--- src/rtl/dpwm_duty_capture.sv ---
// Reconstructs the dithered DPWM duty word from the PWM waveform: measures high
// time per period, validates period length and sums 2^FRAC_W periods per frame.
module dpwm_duty_capture #(
  parameter int CNT_W  = 6,
  parameter int FRAC_W = 3,
  parameter int OUT_W  = CNT_W + FRAC_W
) (
  input  logic             clk,
  input  logic             rst,
  input  logic             en,
  input  logic             pwm_in,
  output logic [OUT_W-1:0] duty_out,
  output logic             duty_valid,
  output logic             period_err,
  output logic             stuck_high,
  output logic             busy
);

  typedef enum logic {IDLE, MEAS} state_t;

  localparam logic [CNT_W-1:0]  PER_LAST = '1;
  localparam logic [CNT_W-1:0]  PER_ONE  = 1;
  localparam logic [CNT_W:0]    HI_ONE   = 1;
  localparam logic [CNT_W:0]    HI_FULL  = HI_ONE << CNT_W;
  localparam logic [FRAC_W-1:0] FRM_LAST = '1;
  localparam logic [FRAC_W-1:0] FRM_ONE  = 1;

  state_t state, state_nx;

  logic s1, s2, s3, rise;

  logic [CNT_W-1:0]  per_cnt, per_nx;
  logic [CNT_W:0]    hi_cnt, hi_nx;
  logic [OUT_W-1:0]  acc, acc_nx;
  logic [FRAC_W-1:0] frm_cnt, frm_nx;
  logic [OUT_W-1:0]  dout_nx;
  logic              dval_nx, perr_nx, stuck_nx;

  logic              take;
  logic [CNT_W:0]    sample;
  logic [OUT_W-1:0]  sum;

  always_ff @(posedge clk or posedge rst) begin
    if (rst) begin
      s1 <= 1'b0;
      s2 <= 1'b0;
      s3 <= 1'b0;
    end else begin
      s1 <= pwm_in;
      s2 <= s1;
      s3 <= s2;
    end
  end

  assign rise = s2 & ~s3;
  assign busy = (state == MEAS);

  always_ff @(posedge clk or posedge rst) begin
    if (rst) begin
      state      <= IDLE;
      per_cnt    <= '0;
      hi_cnt     <= '0;
      acc        <= '0;
      frm_cnt    <= '0;
      duty_out   <= '0;
      duty_valid <= 1'b0;
      period_err <= 1'b0;
      stuck_high <= 1'b0;
    end else begin
      state      <= state_nx;
      per_cnt    <= per_nx;
      hi_cnt     <= hi_nx;
      acc        <= acc_nx;
      frm_cnt    <= frm_nx;
      duty_out   <= dout_nx;
      duty_valid <= dval_nx;
      period_err <= perr_nx;
      stuck_high <= stuck_nx;
    end
  end

  always_comb begin
    state_nx = state;
    per_nx   = per_cnt;
    hi_nx    = hi_cnt;
    acc_nx   = acc;
    frm_nx   = frm_cnt;
    dout_nx  = duty_out;
    dval_nx  = 1'b0;
    perr_nx  = 1'b0;
    stuck_nx = stuck_high;
    take     = 1'b0;
    sample   = '0;
    sum      = '0;

    if (rise) stuck_nx = 1'b0;

    if (!en) begin
      state_nx = IDLE;
      per_nx   = '0;
      hi_nx    = '0;
      acc_nx   = '0;
      frm_nx   = '0;
      stuck_nx = 1'b0;
    end else begin
      case (state)
        IDLE: begin
          per_nx = '0;
          hi_nx  = '0;
          acc_nx = '0;
          frm_nx = '0;
          if (rise) begin
            state_nx = MEAS;
            hi_nx    = HI_ONE;
          end
        end
        MEAS: begin
          per_nx = per_cnt + PER_ONE;
          hi_nx  = hi_cnt + {{CNT_W{1'b0}}, s2};
          if (rise) begin
            per_nx = '0;
            hi_nx  = HI_ONE;
            if (per_cnt == PER_LAST) begin
              take   = 1'b1;
              sample = hi_cnt;
            end else begin
              perr_nx = 1'b1;
              acc_nx  = '0;
              frm_nx  = '0;
            end
          end else if (per_cnt == PER_LAST) begin
            if (s2) begin
              if (hi_cnt == HI_FULL) begin
                stuck_nx = 1'b1;
                perr_nx  = 1'b1;
                state_nx = IDLE;
                per_nx   = '0;
                hi_nx    = '0;
                acc_nx   = '0;
                frm_nx   = '0;
              end else begin
                // high run continues across the window edge; keep counting it
                hi_nx = HI_ONE;
              end
            end else begin
              // no edge this window: only an all-low window is a duty-0 period,
              // a partial high (e.g. the arming pulse) is dropped
              hi_nx = '0;
              if (hi_cnt == '0) take = 1'b1;
            end
          end
        end
        default: state_nx = IDLE;
      endcase
    end

    if (take) begin
      sum = acc + OUT_W'(sample);
      if (frm_cnt == FRM_LAST) begin
        dout_nx = sum;
        dval_nx = ~stuck_high;
        acc_nx  = '0;
        frm_nx  = '0;
      end else begin
        acc_nx = sum;
        frm_nx = frm_cnt + FRM_ONE;
      end
    end
  end

endmodule
--- config.mk ---
export PLATFORM = ihp-sg13g2
export DESIGN_NAME = dpwm_duty_capture
export DESIGN_NICKNAME = d
export VERILOG_FILES = /design/src/rtl/dpwm_duty_capture.sv
export SDC_FILE = /design/constraint.sdc
export NUM_CORES = 1
export LEC_CHECK = 0
export BUFFER_PORTS_ARGS = -buffer_cell sg13g2_buf_2
export CAP_MARGIN = 15
export CORE_ASPECT_RATIO = 0.7
export CORE_MARGIN = 20
export CORE_UTILIZATION = 23
export DETAILED_ROUTE_END_ITERATION = 6
export GPL_TIMING_DRIVEN = 0
export PLACE_DENSITY = 0.39
export REMOVE_ABC_BUFFERS = 1
export SLEW_MARGIN = 20
export SYNTH_ARGS = -nofsm -noshare
export SYNTH_HDL_FRONTEND = slang
export SYNTH_SLANG_ARGS = --single-unit
--- constraint.sdc ---
create_clock -name clk -period 3.6 [get_ports clk]
set_clock_uncertainty 0.2 [all_clocks]
set_input_delay 0.36 -clock clk [delete_from_list [all_inputs] [get_ports clk]]
set_output_delay 0.36 -clock clk [all_outputs]
set_load 0.02 [all_outputs]
==> results of run 1 <==
==> through the flow <==
step                util [%]  instances  setup WS (ps)  area (um^2)
floorplan                  -        257           1820         4070
global placement        23.8        273           1380         4210
detailed placement      24.5        290           1450         4340
CTS                     26.0        307           1440         4600
global route            26.0        307           1290         4600
finish                  26.0        307           1470         4600
==> power breakdown <==
| group | total [uW] | internal (uW) | switching, uW |
|---|---|---|---|
| clock network | 321 | 190 | 131 |
| logic | 21.0 | 6.51 | 14.4 |
| registers | 622 | 619 | 2.90 |
| total | 964 | 815 | 148 |
==> logic make-up after synthesis <==
kind of cell,Yosys count,synth area share (%)
AND/OR/NAND/NOR,125,26.4
AO/OA/AOI/OAI,51,11.5
flip-flops,41,47.7
buffers and inverters,26,5.35
XOR/XNOR,21,7.24
multiplexers,4,1.72
==> flip-flops by register name, indices dropped and copies added (netlist names) <==
signal,flops
acc,9
duty_out,9
hi_cnt,7
per_cnt,6
frm_cnt,3
busy,1
duty_valid,1
period_err,1
s1,1
s2,1
s3,1
stuck_high,1
==> Yosys cell counts, types with 4 or more instances <==
cell      count
xnor2_1      14
inv_1        13
nor4_1        4
mux2_1        4
nand3b_1      7
nand2_1      27
o21ai_1      31
dfrbpq_1     41
buf_4         5
nand3_1      11
buf_2         4
nor2_1       35
a21o_1        4
a21oi_1      14
nor3_1        8
nand4_1       6
nand2b_1      9
xor2_1        7
==> area by class of cell <==
| class | count | area share, % |
|---|---|---|
| clock buffer | 9 | 4.61 |
| clock inverter | 7 | 0.828 |
| inverter | 15 | 1.85 |
| multi-input combinational | 201 | 42.9 |
| sequential | 41 | 43.6 |
| timing repair buffer | 34 | 6.19 |
==> worst paths after layout <==
path,from,to,depth (start not counted)
worst min register to register,stuck_high,duty_valid,1
worst min-delay path,stuck_high,duty_valid,1
worst max-delay path,per_cnt[0],acc[6],8
min in group asynchronous,rst,hi_cnt[6],3
max in group asynchronous,rst,hi_cnt[2],5
worst max register to register,per_cnt[0],acc[6],8
==> routing by layer <==
layer / global-route usage, % / vias to the layer above / wire length (um)
Metal5: 0 / - / 0
Metal4: 0 / 0 / 68
Metal3: 6.97 / 12 / 4190
Metal2: 8.16 / 873 / 3990
Metal1: - / 1014 / -
==> critical path, stage by stage (launching register included) <==
cell      delay [ps]
dfrbpq_1         220
nand4_1          310
nor4_2           310
buf_1            230
nand3_1          120
a221oi_1         200
nor2_1           120
mux2_1           160
mux2_1           150
==> results.md, run 1 <==
* Status: completed
* Tap cells at 0
* Post-Synthesis Cells at 268
* Sequential element share of the synthesized area at between 40% and 50%
* Rows at 29
* # diodes at 0
* CP Class: register to register
* Worst hold slack at 61.5 ps
* H-tree levels at 3
* Startpoint types: register
* CP arrival at slightly below 2000 ps
* Yosys warnings at 1
* Power, Total at around 960 uW
* Fillers at between 1000 and 1500
* First-pass GRT wire length at roughly 13000 um
* Post-synth design cell area at around 4200 um^2
* Worst Path Required at 3460 ps
* Post-CTS Setup Bufs at 0
* Routability congestion estimate at approximately 0.47
* Flip-flop and latch area at approximately 2000 um^2
* Yosys reg bits at just over 40
* Vias in the first global route at between 1500 and 2000
* RSZ-0062 raised after global routing: false
* Synth area leaders: dfrbpq_1, o21ai_1, nor2_1, xnor2_1, nand2_1
* Pleak at between 0.8 and 0.9 uW
* Starting DRT DRC Count at 66
* PortBufs at 16
* Reg clk slew, reported paths at 30 ps
* GRT Util Overall at about 3.8%
* Relative slew slack at between 80% and 90%
* Setup violators final at 0
* Mean post-synth cell area at around 16 um^2
* TNS Setup at 0 ps
* Full die area at about 31000 um^2
* Max IR drop VDD at between 1.5 and 2 mV
* Initial core utilization at approximately a quarter
* Die width at between 200 and 250 um
* TritonCTS clock tree: done
* Post-DP HPWL at between 6000 and 7000 um
* CTS root buf: buf_8
* Routed Antenna Nets at 0
* TritonRoute pass-1 iters at 4
* Area of the multi-input gates at between 1500 and 2000 um^2
* Die Y at approximately 150 um
* Core Region at between 15000 and 20000 um^2
* Average wire per cell in the routed design at between 20 and 30 um
* Gr ovfl total at 0
* Worst-Skew Late Latency at between 150 and 200 ps
* Hold Crit Class: register to register
* Crit. End Element: register
* Net count reported at finish at between 300 and 400
* CTS sink cnt at 41
* Cell taking the most area after synthesis: dfrbpq_1
* Yosys cell types at 32
* Max Cap Violations at 0
* CTS Buf Count at 9
* Share of layout cells above drive strength 1 at about a tenth
* Final Cycle Share at between 50 and 60%
* Area Overhead vs Synth at 9.40%
* Via/cell ratio at 6.19
* Power Density at about 210 nW/um^2
* I/O pin count at 17
* Clock tree buffer depth at 2
* Slew Viols, Final at 0
* Hold Vio Cnt, Final at 0
* Routed Wire Length at a little over 8000 um
* Fmax at 0.470 GHz
* Min cycle time layout at 2130 ps
* DR vias at around 1900
* Post_cts resized at 0
* Post-synth top flop: dfrbpq_1
* CP Max Fanout at 8
* Max-fanout violation count at 0
* Largest net degree at the start of global routing at 9
* DRC viols at 0
* Most frequent cells in the layout: dfrbpq_1, nor2_1, o21ai_1, nand2_1, inv_1
* Worst slew pin tran at ~420 ps
* Antenna violations before repair at 0
* Reg2Reg Setup Slack at between 1000 and 1500 ps
* Post-synth top area share at between 40% and 50%
* Commonest non-fill, non-tap cell in the layout: dfrbpq_1
* CTS Hold Bufs at 1
No activity file was read; power rests on OpenSTA's default activity.
==> run 2: changes to the inputs <==
- clock period: 3.6 -> 2 ns (I/O delays scaled with it)
==> run 2 against run 1 <==
Effect of this change: utilization rose by 0.48 points; highest routed layer unchanged; maximum frequency grew 14%; sequential cell count is the same; via count is 0.47% higher; clock power increased by 81%; sequential share of layout area is 0.79 points lower; combinational power up 90%; largest power group unchanged; design area is 1.9% higher; first-iteration DRC count increased by 1.5%; routed wire length grew 0.15%; global-route usage about the same.
==> results.md, run 2 (synthesis gave the netlist of run 1 again) <==
* Largest net degree at the start of global routing at 9 (unchanged)
* Startpoint types: register (unchanged)
* Worst slew pin tran at 258 ps (was 424 ps)
* Net count reported at finish at 312 (was 306)
* GRT Util Overall at 3.78% (was 3.76%)
* Setup violators final at 0 (unchanged)
* Tap cells at 0 (unchanged)
* CP Class: register to register (unchanged)
* H-tree levels at 3 (unchanged)
* RSZ-0062 raised after global routing: false (unchanged)
* Hold Crit Class: input pin to register (was register to register)
* TNS Setup at 0 ps (unchanged)
* DRC viols at 0 (unchanged)
* Die width at 202 um (unchanged)
* Worst Path Required at 1850 ps (was 3460 ps)
* First-pass GRT wire length at 13000 um (was 12900 um)
* Clock tree buffer depth at 2 (unchanged)
* CP Max Fanout at 8 (unchanged)
* Relative slew slack at 89.7% (was 83.1%)
* Routed Antenna Nets at 0 (unchanged)
* Vias in the first global route at 1975 (was 1963)
* Share of layout cells above drive strength 1 at 11.8% (was 10.1%)
* Post-DP HPWL at 6300 um (unchanged)
* Routability congestion estimate at 0.474 (unchanged)
* Status: completed (unchanged)
* PortBufs at 16 (unchanged)
* TritonCTS clock tree: done (unchanged)
* Gr ovfl total at 0 (unchanged)
* Max IR drop VDD at 4.15 mV (was 1.91 mV)
* Antenna violations before repair at 0 (unchanged)
* Rows at 29 (unchanged)
* Routed Wire Length at 8260 um (was 8250 um)
* TritonRoute pass-1 iters at 4 (unchanged)
* Final setup margin at 142 ps (was 1470 ps)
* Reg clk slew, reported paths at 30 ps (about the same)
* Starting DRT DRC Count at 67 (was 66)
* Via/cell ratio at 6.10 (was 6.19)
* Area Overhead vs Synth at 11.4% (was 9.40%)
* CTS Buf Count at 9 (unchanged)
* Clock power frac at 33.4% (was 33.3%)
* DR vias at 1908 (was 1899)
* Slew Viols, Final at 0 (unchanged)
* Final Cycle Share at 92.9% (was 59.1%)
* Pleak at 0.823 uW (was 0.826 uW)
* Flip-flop and latch area at 2010 um^2 (unchanged)
* Worst hold slack at 28.8 ps (was 61.5 ps)
* Post-Place Worst Slack at -153 ps (was 1450 ps)
* Gate power share at 2.3% (was 2.2%)
* Top Registers: acc (9), duty_out (9), hi_cnt (7) (unchanged)
* Hold Vio Cnt, Final at 0 (unchanged)
* Power, Total at 1740 uW (was 964 uW)
* Sequential fraction of design power at 64.3% (was 64.5%)
* Initial core utilization at 23.8% (unchanged)
* Net Sw Frac at 15.5% (was 15.4%)
* Most frequent cells in the layout: dfrbpq_1, nor2_1, o21ai_1, nand2_1, inv_1 (unchanged)
* Core Region at 17700 um^2 (unchanged)
* Switching Power at 270 uW (was 148 uW)
* Max Cap Violations at 0 (unchanged)
* Finished Core Util at 26.5% (was 26.0%)
* Fillers at 1238 (was 1240)
* I/O pin count at 17 (unchanged)
* Max-fanout violation count at 0 (unchanged)
* Area of the multi-input gates at 1980 um^2 (was 1970 um^2)
* Min cycle time layout at 1860 ps (was 2130 ps)
* Worst-Skew Late Latency at 180 ps (about the same)
* Die Y at 153 um (unchanged)
* Power Density at 371 nW/um^2 (was 209 nW/um^2)
* CTS sink cnt at 41 (unchanged)
* CP arrival at 1710 ps (was 1990 ps)
* Crit. End Element: register (unchanged)
* CTS root buf: buf_8 (unchanged)
* Fmax at 0.538 GHz (was 0.470 GHz)
* # diodes at 0 (unchanged)
* Commonest non-fill, non-tap cell in the layout: dfrbpq_1 (unchanged)
* Internal power at 1470 uW (was 815 uW)
* Average wire per cell in the routed design at 26.4 um (was 26.9 um)
* Full die area at 30900 um^2 (unchanged)
==> run 2: critical path, cell delays in order, from the launching register on <==
cell      delay, ps
dfrbpq_1        220
nand4_1         130
buf_4           110
buf_1            90
or2_2           190
nor3_2          160
o21ai_1         110
and4_1          160
buf_1           180
o21ai_1         140
o21ai_1          70
==> run 2: layout make-up <==
class / instances / share of cell area [%]
clock buffer: 9 / 4.53
clock inverter: 7 / 0.813
inverter: 15 / 1.82
multi-input combinational: 201 / 42.3
sequential: 41 / 42.8
timing repair buffer: 40 / 7.66
==> run 2: per-stage QoR <==
stage / area (um^2) / cells
final: 4690 / 313
after global routing: 4690 / 313
after CTS: 4670 / 312
after detailed placement: 4340 / 290
after global placement: 4210 / 273
after floorplan: 4070 / 257
==> run 2: timing repair <==
action / 4_1_cts / 5_1_grt
resized for setup: 1 / 4
setup buffers: 3 / 1
hold buffers: 3 / 0
hold endpoints to repair: 3 / 0
pin swaps: 2 / 1
endpoints found under the setup margin: 9 / 10
==> run 2: power by group through the flow <==
| stage | clock network [uW] | registers (uW) | logic, uW |
|---|---|---|---|
| 6_report | 580 | 1120 | 40.0 |
| 5_1_grt | 631 | 1120 | 45.9 |
| 4_1_cts | 596 | 1120 | 41.4 |
| 3_5_place_dp | 0 | 1130 | 37.6 |
| 3_3_place_gp | 0 | 1130 | 31.8 |
| 2_1_floorplan | 0 | 1130 | 19.6 |
==> run 2: metal layers <==
layer	routed length [um]	up-vias	part of all wire, %	global-route usage [%]
Metal1	-	1027	-	-
Metal4	81	0	0.98	0
Metal5	0	-	0	0
Metal3	4220	14	51	7.01
Metal2	3960	867	48	8.22
==> run 2: final timing paths <==
check | start | cells after the start | slack (ps) | to
max | per_cnt[1] | 10 | 140 | frm_cnt[2]
min | en | 2 | 30 | busy
max reg2reg | per_cnt[1] | 10 | 140 | frm_cnt[2]
min reg2reg | stuck_high | 1 | 60 | duty_valid
max in group asynchronous | rst | 5 | 800 | hi_cnt[2]
min in group asynchronous | rst | 3 | 210 | hi_cnt[6]
==> run 3: changes to the inputs <==
- MAX_ROUTING_LAYER: unset -> Metal4
==> run 3 against run 2 <==
Effect of this change: count of clock-buffer cells in the layout is the same; sequential power is essentially flat; clock power about the same; hold slack improved by 2.0 ps; maximum frequency grew 0.33%; global-route usage increased by 1.5 points.
==> results.md, run 3 (synthesis gave the netlist of run 1 again) <==
* I/O pin count at 17 (unchanged)
* Relative slew slack at 89.3% (was 89.7%)
* Gr ovfl total at 0 (unchanged)
* Crit-path cells: nand4_1, buf_4, buf_1, or2_2, nor3_2, o21ai_1, and4_1, buf_1, o21ai_1, o21ai_1 (unchanged)
* Post-DP HPWL at 6300 um (unchanged)
* Routed wl Metal3 at 4260 um (was 4220 um)
* Area Overhead vs Synth at 11.4% (unchanged)
* Die Y at 153 um (unchanged)
* Die width at 202 um (unchanged)
* # diodes at 0 (unchanged)
* Vias in the first global route at 1991 (was 1975)
* Max IR drop VDD at 4.12 mV (was 4.15 mV)
* Crit. End Element: register (unchanged)
* Starting DRT DRC Count at 56 (was 67)
* Core Region at 17700 um^2 (unchanged)
* Pleak at 0.823 uW (unchanged)
* DRC viols at 0 (unchanged)
* Routed Wire Length at 8280 um (was 8260 um)
* CTS root buf: buf_8 (unchanged)
* Net count reported at finish at 312 (unchanged)
* Final setup margin at 148 ps (was 142 ps)
* Min cycle time layout at 1850 ps (was 1860 ps)
* Setup violators final at 0 (unchanged)
* DR WL Metal4 at 75 um (was 81 um)
* CP max stage delay at 220 ps (about the same)
* Full die area at 30900 um^2 (unchanged)
* Hold Crit Class: input pin to register (unchanged)
* TritonCTS clock tree: done (unchanged)
* Worst slew pin tran at 269 ps (was 258 ps)
* Fmax at 0.540 GHz (was 0.538 GHz)
* CTS Buf Count at 9 (unchanged)
* Hold Vio Cnt, Final at 0 (unchanged)
* Routability congestion estimate at 0.582 (was 0.474)
* RSZ-0062 raised after global routing: false (unchanged)
* Fillers at 1238 (unchanged)
* Cell mode on critical path: o21ai_1 (unchanged)
* GRT Util Overall at 5.27% (was 3.78%)
* Initial core utilization at 23.8% (unchanged)
* PortBufs at 16 (unchanged)
* CP Class: register to register (unchanged)
* Reg clk slew, reported paths at 30 ps (about the same)
* Worst-Skew Late Latency at 180 ps (about the same)
* Via/cell ratio at 6.08 (was 6.10)
* Worst hold slack at 30.8 ps (was 28.8 ps)
* Antenna violations before repair at 0 (unchanged)
* Average wire per cell in the routed design at 26.5 um (was 26.4 um)
* Clock tree buffer depth at 2 (unchanged)
* Wire length on Metal2 at 3950 um (was 3960 um)
* Largest net degree at the start of global routing at 9 (unchanged)
* Top Registers: acc (9), duty_out (9), hi_cnt (7) (unchanged)
* Status: completed (unchanged)
* Share of layout cells above drive strength 1 at 11.8% (unchanged)
* Max-fanout violation count at 0 (unchanged)
* Final Cycle Share at 92.6% (was 92.9%)
* Post-Place Worst Slack at -153 ps (unchanged)
* First-pass GRT wire length at 13000 um (about the same)
* Routed Antenna Nets at 0 (unchanged)
* Most frequent cells in the layout: dfrbpq_1, nor2_1, o21ai_1, nand2_1, inv_1 (unchanged)
* Power Density at 371 nW/um^2 (about the same)
* Max Cap Violations at 0 (unchanged)
* Slew Viols, Final at 0 (unchanged)
* Tap cells at 0 (unchanged)
* Rows at 29 (unchanged)
* Power, Total at 1740 uW (about the same)
* CTS sink cnt at 41 (unchanged)
* Max stage delay cell, worst path: dfrbpq_1 (unchanged)
* H-tree levels at 3 (unchanged)
* TritonRoute pass-1 iters at 3 (was 4)
* DR vias at 1904 (was 1908)
* CP arrival at 1700 ps (was 1710 ps)
* Reg2Reg Setup Slack at 150 ps (was 140 ps)
* Startpoint types: register (unchanged)
* Commonest non-fill, non-tap cell in the layout: dfrbpq_1 (unchanged)
* CP Max Fanout at 8 (unchanged)
* Max layer used: Metal4 (unchanged)
* Worst Path Required at 1850 ps (about the same)
-- run 3: worst max-delay path: cells and delay by family (launching register included) --
family / cells / cell delay (ps)
buf+inv: 3 / 380
simple gates: 4 / 640
compound gates: 3 / 320
flops: 1 / 220
-- run 3: layout make-up --
cell class,instances,area (um^2),area share (%)
clock buffer,9,212,4.53
clock inverter,7,38.1,0.813
inverter,15,85.3,1.82
multi-input combinational,201,1980,42.3
sequential,41,2010,42.8
timing repair buffer,40,359,7.66
-- run 3: per-stage QoR --
step                      instance area, um^2  std cells  util, %  TNS [ps]
after detailed placement                 4340        290     24.5      -463
after CTS                                4670        312     26.4         0
after global routing                     4690        313     26.5         0
final                                    4690        313     26.5         0
after floorplan                          4070        257        -         0
after global placement                   4210        273     23.8      -537
-- run 3: path summary, 6_finish.rpt --
check / start / end / cells after the start
worst max-delay path: per_cnt[1] / frm_cnt[2] / 10
worst min-delay path: en / busy / 2
worst max register to register: per_cnt[1] / frm_cnt[2] / 10
worst min register to register: stuck_high / duty_valid / 1
max in group asynchronous: rst / per_cnt[5] / 5
min in group asynchronous: rst / hi_cnt[6] / 3
-- run 3: metal layers --
metal   up-vias  global-route usage (%)
Metal5        -                       -
Metal4        0                       0
Metal3       10                    7.08
Metal2      869                    8.15
Metal1     1025                       -
-- run 3: what timing repair did --
item,in CTS,in global routing
gates cloned,0,0
gates resized for setup,1,4
pin swaps,2,1
setup buffers,3,1
endpoints found under the setup margin,9,10
hold buffers,3,0
hold endpoints to repair,3,0
-- run 3: report_power, final --
| group | internal (uW) | total [uW] | switching, uW |
|---|---|---|---|
| Sequential | 1110 | 1120 | 5.08 |
| Combinational | 13.8 | 40.3 | 26.4 |
| Clock | 341 | 582 | 240 |
